$ cat src/rtl/uart_rx_framer.sv
// UART receive framer: 16x oversampled start/data/parity/stop recovery with
// 2-of-3 majority voting, a single-character holding register and status flags.
module uart_rx_framer #(
  parameter int SYNC_DEPTH = 2
) (
  input  logic       CLK,
  input  logic       RESET,
  input  logic       BAUD_TICK,
  input  logic       RX,
  input  logic       BIT8,
  input  logic       PARITY_EN,
  input  logic       ODD_N_EVEN,
  input  logic       RD,
  output logic [7:0] RX_DATA,
  output logic       RX_VALID,
  output logic       PARITY_ERR,
  output logic       FRAMING_ERR,
  output logic       OVERFLOW
);

  typedef enum logic [2:0] {
    IDLE    = 3'd0,
    START   = 3'd1,
    DATA    = 3'd2,
    PARITY  = 3'd3,
    STOP    = 3'd4,
    BRKWAIT = 3'd5
  } state_t;

  // Seven-bit characters sit in shift[7:1] because bits enter at the MSB.
  function automatic logic data_parity(input logic [7:0] sh, input logic bit8);
    logic [7:0] bits;
    if (bit8) begin
      bits = sh;
    end else begin
      bits = {1'b0, sh[7:1]};
    end
    return ^bits;
  endfunction

  logic [SYNC_DEPTH-1:0] sync_q, sync_d;
  state_t                state_q, state_d;
  logic [3:0]            cnt_q, cnt_d;
  logic [2:0]            idx_q, idx_d;
  logic [7:0]            shift_q, shift_d;
  logic                  s7_q, s7_d, s8_q, s8_d;
  logic                  perr_q, perr_d;
  logic                  done_q, done_d;
  logic [7:0]            cap_data_q, cap_data_d;
  logic                  cap_perr_q, cap_perr_d;
  logic                  cap_ferr_q, cap_ferr_d;
  logic [7:0]            rx_data_q, rx_data_d;
  logic                  rx_valid_q, rx_valid_d;
  logic                  parity_err_q, parity_err_d;
  logic                  framing_err_q, framing_err_d;
  logic                  overflow_q, overflow_d;

  logic       rxs;
  logic       maj;
  logic [2:0] last_idx;

  assign rxs      = sync_q[SYNC_DEPTH-1];
  assign maj      = (s7_q & s8_q) | (s7_q & rxs) | (s8_q & rxs);
  assign last_idx = BIT8 ? 3'd7 : 3'd6;

  always_comb begin
    sync_d = {sync_q[SYNC_DEPTH-2:0], RX};
  end

  // Bit-window sequencing; everything advances only on baud ticks.
  always_comb begin
    state_d    = state_q;
    cnt_d      = cnt_q;
    idx_d      = idx_q;
    shift_d    = shift_q;
    s7_d       = s7_q;
    s8_d       = s8_q;
    perr_d     = perr_q;
    done_d     = 1'b0;
    cap_data_d = cap_data_q;
    cap_perr_d = cap_perr_q;
    cap_ferr_d = cap_ferr_q;
    if (BAUD_TICK) begin
      cnt_d = cnt_q + 4'd1;
      if (cnt_q == 4'd7) begin
        s7_d = rxs;
      end else begin
        s7_d = s7_q;
      end
      if (cnt_q == 4'd8) begin
        s8_d = rxs;
      end else begin
        s8_d = s8_q;
      end
      case (state_q)
        IDLE: begin
          cnt_d = 4'd0;
          if (!rxs) begin
            state_d = START;
            idx_d   = 3'd0;
            shift_d = 8'h00;
            perr_d  = 1'b0;
          end else begin
            state_d = IDLE;
          end
        end
        START: begin
          if ((cnt_q == 4'd9) && maj) begin
            state_d = IDLE;
            cnt_d   = 4'd0;
          end else if (cnt_q == 4'd15) begin
            state_d = DATA;
            idx_d   = 3'd0;
          end else begin
            state_d = START;
          end
        end
        DATA: begin
          if (cnt_q == 4'd9) begin
            shift_d = {maj, shift_q[7:1]};
          end else begin
            shift_d = shift_q;
          end
          // >= so a mid-frame BIT8 change cannot run the index past the end.
          if (cnt_q == 4'd15) begin
            if (idx_q >= last_idx) begin
              idx_d   = 3'd0;
              state_d = PARITY_EN ? PARITY : STOP;
            end else begin
              idx_d = idx_q + 3'd1;
            end
          end else begin
            idx_d = idx_q;
          end
        end
        PARITY: begin
          if (cnt_q == 4'd9) begin
            perr_d = data_parity(shift_q, BIT8) ^ maj ^ ODD_N_EVEN;
          end else begin
            perr_d = perr_q;
          end
          if (cnt_q == 4'd15) begin
            state_d = STOP;
          end else begin
            state_d = PARITY;
          end
        end
        STOP: begin
          if (cnt_q == 4'd9) begin
            done_d     = 1'b1;
            cap_data_d = BIT8 ? shift_q : {1'b0, shift_q[7:1]};
            cap_perr_d = PARITY_EN & perr_q;
            cap_ferr_d = ~maj;
            cnt_d      = 4'd0;
            state_d    = maj ? IDLE : BRKWAIT;
          end else begin
            state_d = STOP;
          end
        end
        BRKWAIT: begin
          cnt_d = 4'd0;
          if (rxs) begin
            state_d = IDLE;
          end else begin
            state_d = BRKWAIT;
          end
        end
        default: begin
          state_d = IDLE;
          cnt_d   = 4'd0;
          idx_d   = 3'd0;
        end
      endcase
    end else begin
      state_d = state_q;
    end
  end

  // Holding register: a completed character lands one CLK after its tick.
  always_comb begin
    rx_data_d     = rx_data_q;
    rx_valid_d    = rx_valid_q;
    parity_err_d  = parity_err_q;
    framing_err_d = framing_err_q;
    overflow_d    = overflow_q;
    if (done_q) begin
      if (!rx_valid_q || RD) begin
        rx_data_d     = cap_data_q;
        parity_err_d  = cap_perr_q;
        framing_err_d = cap_ferr_q;
        rx_valid_d    = 1'b1;
        overflow_d    = RD ? 1'b0 : overflow_q;
      end else begin
        overflow_d = 1'b1;
      end
    end else if (RD && rx_valid_q) begin
      rx_valid_d    = 1'b0;
      parity_err_d  = 1'b0;
      framing_err_d = 1'b0;
      overflow_d    = 1'b0;
    end else begin
      rx_valid_d = rx_valid_q;
    end
  end

  // Sync chain resets high so a reset release never looks like a start bit.
  always_ff @(posedge CLK or posedge RESET) begin
    if (RESET) begin
      sync_q        <= {SYNC_DEPTH{1'b1}};
      state_q       <= IDLE;
      cnt_q         <= 4'd0;
      idx_q         <= 3'd0;
      shift_q       <= 8'h00;
      s7_q          <= 1'b1;
      s8_q          <= 1'b1;
      perr_q        <= 1'b0;
      done_q        <= 1'b0;
      cap_data_q    <= 8'h00;
      cap_perr_q    <= 1'b0;
      cap_ferr_q    <= 1'b0;
      rx_data_q     <= 8'h00;
      rx_valid_q    <= 1'b0;
      parity_err_q  <= 1'b0;
      framing_err_q <= 1'b0;
      overflow_q    <= 1'b0;
    end else begin
      sync_q        <= sync_d;
      state_q       <= state_d;
      cnt_q         <= cnt_d;
      idx_q         <= idx_d;
      shift_q       <= shift_d;
      s7_q          <= s7_d;
      s8_q          <= s8_d;
      perr_q        <= perr_d;
      done_q        <= done_d;
      cap_data_q    <= cap_data_d;
      cap_perr_q    <= cap_perr_d;
      cap_ferr_q    <= cap_ferr_d;
      rx_data_q     <= rx_data_d;
      rx_valid_q    <= rx_valid_d;
      parity_err_q  <= parity_err_d;
      framing_err_q <= framing_err_d;
      overflow_q    <= overflow_d;
    end
  end

  assign RX_DATA     = rx_data_q;
  assign RX_VALID    = rx_valid_q;
  assign PARITY_ERR  = parity_err_q;
  assign FRAMING_ERR = framing_err_q;
  assign OVERFLOW    = overflow_q;

endmodule

$ cat config.mk
export PLATFORM = ihp-sg13g2
export DESIGN_NAME = uart_rx_framer
export DESIGN_NICKNAME = d
export VERILOG_FILES = /design/src/rtl/uart_rx_framer.sv
export SDC_FILE = /design/constraint.sdc
export NUM_CORES = 1
export LEC_CHECK = 0
export BUFFER_PORTS_ARGS = -buffer_cell sg13g2_buf_2
export CAP_MARGIN = 20
export CORE_UTILIZATION = 50
export DETAILED_ROUTE_END_ITERATION = 8
export GPL_ROUTABILITY_DRIVEN = 0
export GPL_TIMING_DRIVEN = 0
export PLACE_DENSITY = 0.75
export REMOVE_ABC_BUFFERS = 1
export SETUP_SLACK_MARGIN = 0.3
export SLEW_MARGIN = 40
export SYNTH_ARGS = -nofsm -noshare
export SYNTH_HDL_FRONTEND = slang
export SYNTH_SLANG_ARGS = --single-unit
$ cat constraint.sdc
create_clock -name CLK -period 3.5 [get_ports CLK]
set_input_delay 0.525 -clock CLK [delete_from_list [all_inputs] [get_ports CLK]]
set_output_delay 0.525 -clock CLK [all_outputs]
set_load 0.01 [all_outputs]
==> results.toml, run 1 <==
[timing]
relSlewSlack_pct = 90.6
drv_fanout = 0
tightest_slew_ns = 0.235
rsz0062_at_grt = "no"
setup_violations = 0
max_clock_freq_mhz = 639
slew_violations = 0
final.period_utilization_pct = 44.7
timing.final.ws_setup_ns = 1.94
fin_crit_ns = 1.56
hold_violations = 0
tns_ns = 0
finalClockSkew_ns = 0.00528

[critical_path]
crit_path_cell_trace = "buf_1, buf_1, buf_1, nand2b_1, nand2b_2, o21ai_1, a21oi_1, or3_1"
startpoint_type = "flip-flop"
cp_max_fo = 8
worst-path-buf-inv = 3
path_class = "reg -> reg"
crit_top_cell = "buf_1"
crit_family = "buffers and inverters"
cpMaxStageDelayCell = "o21ai_1"
slowest_delay_ns = 0.22
required_ns = 3.62
arrival_ns = 1.69
cp-end-kind = "flip-flop"

[clocking]
clock-sinks = 46
cts.htree.levels = 3
ctsResizeCount = 0
cts_made_buffers = 9
postCtsHoldBufs = 0
clk_pin_slew_ns = 0.05
root_buffer = "buf_4"
post-cts-setup-buffers = 0
cts_tree = "done"
clk-insertion-delay-late_ns = 0.23
clockBufferDepth = 2

[final_layout]
fin_cells = 290
area_growth_pct = 7.66
final-seq-area_sq_mm = 0.00225
multi_input_area_sq_mm = 0.00177
n_antenna_cell = 0
fin_nets = 298
final_core_util_pct = 55.2
drive_above_1_share_pct = 11.0
fillers = 464

[detailed_routing]
wire_per_inst_um = 22.4
routed_wl_um = 6490
drcViolationCount = 0
drt_pass1_iterations = 4
num_vias = 1818
ant_nets = 0
avgViaCountPerCell = 6.27
drtIter0Drc = 98

[die]
die_width_um = 127
num_io_pins = 20
dieArea_sq_mm = 0.0162
taps = 0
core.rowCount = 24
core-area_sq_mm = 0.00832
initial_core_util_pct = 51.3
die_h_um = 127

[synth]
synth_ff_type = "dfrbpq_1"
netlist_instances = 248
yosys_warnings = 1
yosys_register_bits = 46
netlist_area_sq_mm = 0.00427
postSynthAreaPerCell_sq_um = 17.2
ys_seq_area_share_pct = 52.8
synth_cell_types = 29

[placed_design]
io_buffers = 19
pre_cts_ws_ns = 1.72
place_inst = 279
hpwl_um = 4880

[power]
peakVddDrop_v = 0.00254
p_sw_share_pct = 23.9
p_sw_w = 0.000333
p_int_w = 0.00106
p_leak_nw = 252
power_density_mw_per_mm2 = 303
p_clk_share_pct = 15.1
total_power_w = 0.00139
comb_power_share_pct = 21.8
p_seq_share_pct = 63.1

[run]
drv_cap = 0

[hold_path]
hold_class = "reg -> reg"

[global_routing]
antenna_found_initial = 0
grt_start_max_net_pins = 9
grt_pass1_vias = 1800
grt_pass1_wl_um = 10600
grt_util_all_layers_pct = 5.79
grt_overflow_total = 0

[outcome]
status = "finished, final reports clean"
final cells by class:
type | count | area share, %
repair buffers | 44 | 7.70
inverters | 14 | 1.66
flip-flops and latches | 46 | 49.1
clock buffers | 9 | 2.84
multi-input cells | 175 | 38.5
clock inverters | 2 | 0.237
synth_stat cells, types with 2 or more instances:
| library cell | instances | area share, % |
|---|---|---|
| a21o_1 | 2 | 0.60 |
| buf_4 | 5 | 1.7 |
| nor3_1 | 6 | 1.3 |
| and2_1 | 6 | 1.3 |
| nand2_1 | 29 | 4.9 |
| nor2b_1 | 10 | 2.1 |
| buf_1 | 3 | 0.51 |
| nor2_1 | 18 | 3.1 |
| buf_2 | 3 | 0.64 |
| xnor2_1 | 9 | 3.1 |
| a21oi_1 | 24 | 5.1 |
| o21ai_1 | 24 | 5.1 |
| nand2b_1 | 6 | 1.3 |
| nand4_1 | 6 | 1.5 |
| nand3_1 | 4 | 0.85 |
| dfrbpq_1 | 46 | 53 |
| xor2_1 | 3 | 1.0 |
| mux2_1 | 16 | 6.8 |
| a22oi_1 | 4 | 1.0 |
| inv_1 | 14 | 1.8 |
| buf_8 | 2 | 1.1 |
cells in the final DEF (no fill, tap or decap), drive strengths merged, types with 4 or more instances in the layout:
master	instances
a21oi	25
a22oi	4
and2	7
buf	53
dfrbpq	46
inv	16
mux2	16
nand2	29
nand2b	7
nand3	4
nand4	6
nor2	19
nor2b	10
nor3	6
o21ai	24
xnor2	9
registers in the layout, summed over array words and instances, names as in the netlist, 2 cells and up:
signal / count
idx_q: 3
cap_data_q: 8
state_q: 3
shift_q: 8
RX_DATA: 8
sync_q: 2
cnt_q: 4
power by group through the flow:
stage	Combinational, W	Sequential [W]	Clock (W)
after floorplan	0.000213	0.000894	0
after global placement	0.000249	0.000915	0
after detailed placement	0.000301	0.000886	0
after CTS	0.000302	0.000878	0.000215
after global routing	0.000340	0.000885	0.000234
final	0.000304	0.000878	0.000209
worst paths after layout:
check,start,endpoint,slack [ns],cells past startpoint
max in group asynchronous,RESET,RX_DATA[3]$_DFFE_PP0P_,2.15,6
max reg2reg,state_q[1]$_DFFE_PP0P_,state_q[0]$_DFFE_PP0P_,1.94,8
min,sync_q[0]$_DFF_PP1_,sync_q[1]$_DFF_PP1_,0.20,0
min reg2reg,sync_q[0]$_DFF_PP1_,sync_q[1]$_DFF_PP1_,0.20,0
min in group asynchronous,RESET,perr_q$_DFFE_PP0P_,0.78,4
max,state_q[1]$_DFFE_PP0P_,state_q[0]$_DFFE_PP0P_,1.94,8
routing by layer:
metal   up-vias  global-route usage (%)  wire, um
Metal5        -                       0         0
Metal4        0                       0       136
Metal3       35                    8.81      2760
Metal2      822                    15.1      3590
Metal1      961                       -         -
cell families after synthesis:
logic type | share of synthesized area [%]
XOR/XNOR | 4.08
multiplexers | 6.81
AND/OR/NAND/NOR | 18.4
AO/OA/AOI/OAI | 12.2
flip-flops | 52.8
buffers and inverters | 5.74
metrics by stage:
stage / hold slack, ns / cell area, sq um
2_1_floorplan: 0.184 / 4100
3_3_place_gp: 0.184 / 4270
3_5_place_dp: 0.189 / 4450
4_1_cts: 0.202 / 4590
5_1_grt: 0.205 / 4590
6_report: 0.200 / 4590
Note: power is estimated with default switching activity, not from simulation.
==> run 2, diff against run 1 <==
Clock period 3.5 ns to 1.5 ns, I/O delays scaled along.
==> run 2 against run 1 <==
Net effect:
- wire length up 3.3%
- first-iteration DRC count down 15%
- clock power up 130%
- sequential share of layout area down 1.6 points
- count of clock-buffer cells in the layout unchanged
- die area unchanged
- fmax up 37%
- global-route usage up 0.11 points
- register-to-register slack worse by 1.6 ns
- cell area up 3.8%
==> results.toml, run 2 (synthesized netlist as in run 1, its figures left out) <==
[clocking]
cts_tree = "done"
root_buffer = "buf_4"
cts_made_buffers = 9
clock-sinks = 46
cts.htree.levels = 3
clk-insertion-delay-late_ns = 0.23
clockBufferDepth = 2
postCtsHoldBufs = 0
clk_pin_slew_ns = 0.05

[detailed_routing]
num_vias = 1849
wire_per_inst_um = 22.3
ant_nets = 0
wl_metal2_um = 3690
drcViolationCount = 0
avgViaCountPerCell = 6.16
wl_metal3_um = 2790
routed_wl_um = 6700
drtIter0Drc = 83
routed-wl-metal4_um = 215
drt_pass1_iterations = 4

[timing]
tns_ns = 0
setup_violations = 0
hold_violations = 0
fin_crit_ns = 1.14
final.period_utilization_pct = 75.9
max_clock_freq_mhz = 879
drv_fanout = 0
slew_violations = 0
timing.final.ws_setup_ns = 0.362
rsz0062_at_grt = "yes"
relSlewSlack_pct = 90.3
tightest_slew_ns = 0.244
finalClockSkew_ns = 0.00458

[die]
initial_core_util_pct = 51.3
die_h_um = 127
core.rowCount = 24
dieArea_sq_mm = 0.0162
num_io_pins = 20
core-area_sq_mm = 0.00832
die_width_um = 127
taps = 0

[power]
p_leak_nw = 247
peakVddDrop_v = 0.00624
power_density_mw_per_mm2 = 709
total_power_w = 0.00338

[final_layout]
drive_above_1_share_pct = 17.3
fin_nets = 308
layout_commonest_cell = "dfrbpq_1"
fin_cells = 300
final_cell_mix = "41 x dfrbpq_1, 29 x nand2_1"
area_growth_pct = 11.7
n_antenna_cell = 0

[global_routing]
grt_pass1_wl_um = 10800
grt_start_max_net_pins = 9
grt_util_all_layers_pct = 5.91
grt_pass1_vias = 1836
grt_overflow_total = 0
antenna_found_initial = 0

[critical_path]
cp_max_fo = 8
path_class = "reg -> reg"
startpoint_type = "flip-flop"
ff2ff_setup_slack_ns = 0.36
cp-end-kind = "flip-flop"
required_ns = 1.62
arrival_ns = 1.26

[placed_design]
io_buffers = 19
place_inst = 279
hpwl_um = 4880
pre_cts_ws_ns = -0.0415

[hold_path]
hold_class = "in -> reg"

[run]
drv_cap = 0

[outcome]
status = "finished, final reports clean"
[run 2: cell types whose count changed in the layout (fill, tap and decap cells not counted)]
| cell | previous run | this run |
|---|---|---|
| inv_1 | 16 | 15 |
| inv_2 | 0 | 1 |
| dfrbpq_1 | 46 | 41 |
| and2_1 | 6 | 5 |
| and4_2 | 0 | 1 |
| buf_2 | 19 | 24 |
| buf_1 | 25 | 24 |
| and2_2 | 1 | 2 |
| buf_8 | 0 | 3 |
| and4_1 | 1 | 0 |
| buf_4 | 9 | 12 |
| nor3_2 | 0 | 1 |
| dfrbpq_2 | 0 | 5 |
| nor3_1 | 6 | 5 |
[run 2: layout make-up]
class                           instances  area [sq um]
Clock buffer                            9           131
Clock inverter                          2          10.9
Fill cell                             444          3550
Inverter                               14          78.0
Multi-Input combinational cell        175          1780
Sequential cell                        46          2260
Timing Repair Buffer                   54           506
[run 2: per-layer routing]
metal   global-route usage [%]  vias up  part of all wire [%]
Metal4                   0.118        0                   3.2
Metal5                       0        -                     0
Metal3                    8.83       33                    42
Metal2                    15.5      836                    55
Metal1                       -      980                     -
[run 2: report_power, final]
group          internal (W)  switching (W)
Sequential          0.00194       0.000127
Combinational      0.000412       0.000413
Clock              0.000224       0.000265
[run 2: path summary, 6_finish.rpt]
path,start,endpoint,cells after the start
setup / recovery,cnt_q[0]$_DFFE_PP0P_,idx_q[0]$_DFFE_PP0P_,6
hold / removal,RX,sync_q[0]$_DFF_PP1_,2
setup reg to reg,cnt_q[0]$_DFFE_PP0P_,idx_q[0]$_DFFE_PP0P_,6
hold reg to reg,sync_q[0]$_DFF_PP1_,sync_q[1]$_DFF_PP1_,0
max in group asynchronous,RESET,RX_DATA[3]$_DFFE_PP0P_,6
min in group asynchronous,RESET,perr_q$_DFFE_PP0P_,4
[run 2: worst max-delay path: stages, from the launching register on]
cell and delay, ns:
dfrbpq_2 0.23, nand4_1 0.18, buf_2 0.15, nor4_1 0.11, a21oi_1 0.07, a21oi_2 0.11, mux2_1 0.18
[run 2: metrics by stage]
stage	hold WS, ns	util [%]	instance area, sq um
after floorplan	0.184	-	4100
after detailed placement	0.189	53.5	4450
after global routing	0.0734	57.3	4770
after CTS	0.0867	56.0	4660
after global placement	0.184	51.3	4270
final	0.0938	57.3	4770
[run 2: what timing repair did]
item / CTS / global route
pin swaps: 4 / 5
setup buffers: 4 / 6
endpoints found under the setup margin: 29 / 23
gates resized for setup: 13 / 14
==> run 3, diff against run 2 <==
Clock period 1.5 ns to 1.1 ns, I/O delays scaled along.
==> run 3 against run 2 <==
Net effect:
- the run now ends with negative setup slack unresolved
- clock skew rose by 0.0016 ns
- worst hold slack got worse by 0.063 ns
- register-to-register slack got worse by 0.40 ns
- clock power rose by 38%
- count of clock-buffer cells in the layout did not move
- critical path type unchanged
- critical endpoint is now cap_ferr_q$_DFFE_PP0P_
- largest cell class unchanged
- largest power group unchanged
==> results.toml, run 3 (synthesized netlist as in run 1, its figures left out) <==
[outcome]
status = "finished, violations left"
violations = "negative setup slack"

[clocking]
postCtsHoldBufs = 0
clockBufferDepth = 2
cts_made_buffers = 9
clk_pin_slew_ns = 0.05
cts_tree = "done"
clock-sinks = 46
cts.htree.levels = 3
root_buffer = "buf_4"
clk-insertion-delay-late_ns = 0.23

[critical_path]
arrival_ns = 1.26
required_ns = 1.22
crit_family = "simple AND/OR/NAND/NOR gates"
reg2reg_from = "cnt_q[2]$_DFFE_PP0P_"
slowest_delay_ns = 0.21
cp-endpoint = "cap_ferr_q$_DFFE_PP0P_"
startpoint = "cnt_q[2]$_DFFE_PP0P_"
cpMaxStageDelayCell = "and4_2"
ff2ff_setup_slack_ns = -0.04
ff2ff_path_depth = 7
timing.rr.end = "cap_ferr_q$_DFFE_PP0P_"
cp-end-kind = "flip-flop"
path_depth = 7
startpoint_type = "flip-flop"
worst-path-buf-inv = 3
cp_max_fo = 8
path_class = "reg -> reg"
crit_path_cell_trace = "buf_1, nor2_2, and2_2, and4_2, buf_8, buf_16, mux2_1"

[timing]
setup_violations = 13
rsz0062_at_grt = "yes"
hold_violations = 0
timing.final.ws_setup_ns = -0.0404
tightest_slew_ns = 0.246
fin_crit_ns = 1.14
tns_ns = -0.310
finalClockSkew_ns = 0.00615
final.period_utilization_pct = 104
slew_violations = 0
fin_hold_ws_ns = 0.0307
max_clock_freq_mhz = 877
relSlewSlack_pct = 90.2
drv_fanout = 0

[placed_design]
io_buffers = 19
hpwl_um = 4880
pre_cts_ws_ns = -0.441
place_area_sq_mm = 0.00445

[die]
num_io_pins = 20
initial_core_util_pct = 51.3
core-area_sq_mm = 0.00832
dieArea_sq_mm = 0.0162
taps = 0
core.rowCount = 24
die_h_um = 127
die_width_um = 127

[power]
p_leak_nw = 218
total_power_w = 0.00519
peakVddDrop_v = 0.00889
power_density_mw_per_mm2 = 927

[detailed_routing]
drt_pass1_iterations = 4
num_vias = 2153
drcViolationCount = 0
routed_wl_um = 8690
avgViaCountPerCell = 6.26
drtIter0Drc = 224
ant_nets = 0
wire_per_inst_um = 25.3

[global_routing]
antenna_found_initial = 0
grt_overflow_total = 0
grt_util_all_layers_pct = 7.01
grt_start_max_net_pins = 9
grt_pass1_wl_um = 12700
grt_pass1_vias = 2017

[final_layout]
fillers = 369
n_antenna_cell = 0
area_growth_pct = 31.2
fin_nets = 352
drive_above_1_share_pct = 28.5
layout_commonest_cell = "buf_1"
final_cell_mix = "49 x buf_1, 40 x dfrbpq_1, 31 x buf_2"
finish.instance_area_sq_mm = 0.00560

[run]
drv_cap = 0

[hold_path]
hold_class = "in -> reg"
-- run 3: metal layers --
metal / part of all wire [%] / global-route usage [%] / vias up / wire length, um
Metal1: - / - / 1072 / -
Metal2: 57 / 19.9 / 989 / 4940
Metal3: 37 / 9.26 / 90 / 3200
Metal4: 6.4 / 0.325 / 2 / 552
Metal5: 0.023 / 0 / - / 2
-- run 3: through the flow --
step           instances  utilization [%]
3_3_place_gp         254             51.3
5_1_grt              344             67.3
6_report             344             67.3
2_1_floorplan        235                -
4_1_cts              330             63.7
3_5_place_dp         279             53.5
-- run 3: how the worst min path moves through the flow --
stage,endpoint,slack [ns],depth (start not counted),start
floorplan,sync_q[1]$_DFF_PP1_,0.18,0,sync_q[0]$_DFF_PP1_
global placement,sync_q[1]$_DFF_PP1_,0.18,0,sync_q[0]$_DFF_PP1_
detailed placement,sync_q[1]$_DFF_PP1_,0.19,0,sync_q[0]$_DFF_PP1_
CTS,sync_q[0]$_DFF_PP1_,0.03,2,RX
global route,sync_q[0]$_DFF_PP1_,0.009,2,RX
finish,sync_q[0]$_DFF_PP1_,0.03,2,RX
-- run 3: power breakdown --
group / internal, W / total [W] / switching [W]
Sequential: 0.00264 / 0.00280 / 0.000154
Clock: 0.000306 / 0.000677 / 0.000370
Combinational: 0.000890 / 0.00172 / 0.000827
Total: 0.00384 / 0.00519 / 0.00135
-- run 3: final cells by class --
cell class / count / area [sq um] / area share [%]
Inverter: 14 / 92.5 / 1.65
Multi-Input combinational cell: 175 / 1880 / 33.6
Sequential cell: 46 / 2260 / 40.5
Timing Repair Buffer: 98 / 1220 / 21.8
Clock inverter: 2 / 10.9 / 0.195
Clock buffer: 9 / 131 / 2.33
-- run 3: repair_timing --
item                                    in CTS  in global routing
setup buffers                               40                 14
endpoints found under the setup margin      47                 49
pin swaps                                   24                 23
endpoints found under the hold margin        0                  0
gates cloned                                 0                  0
gates resized for setup                     67                 26
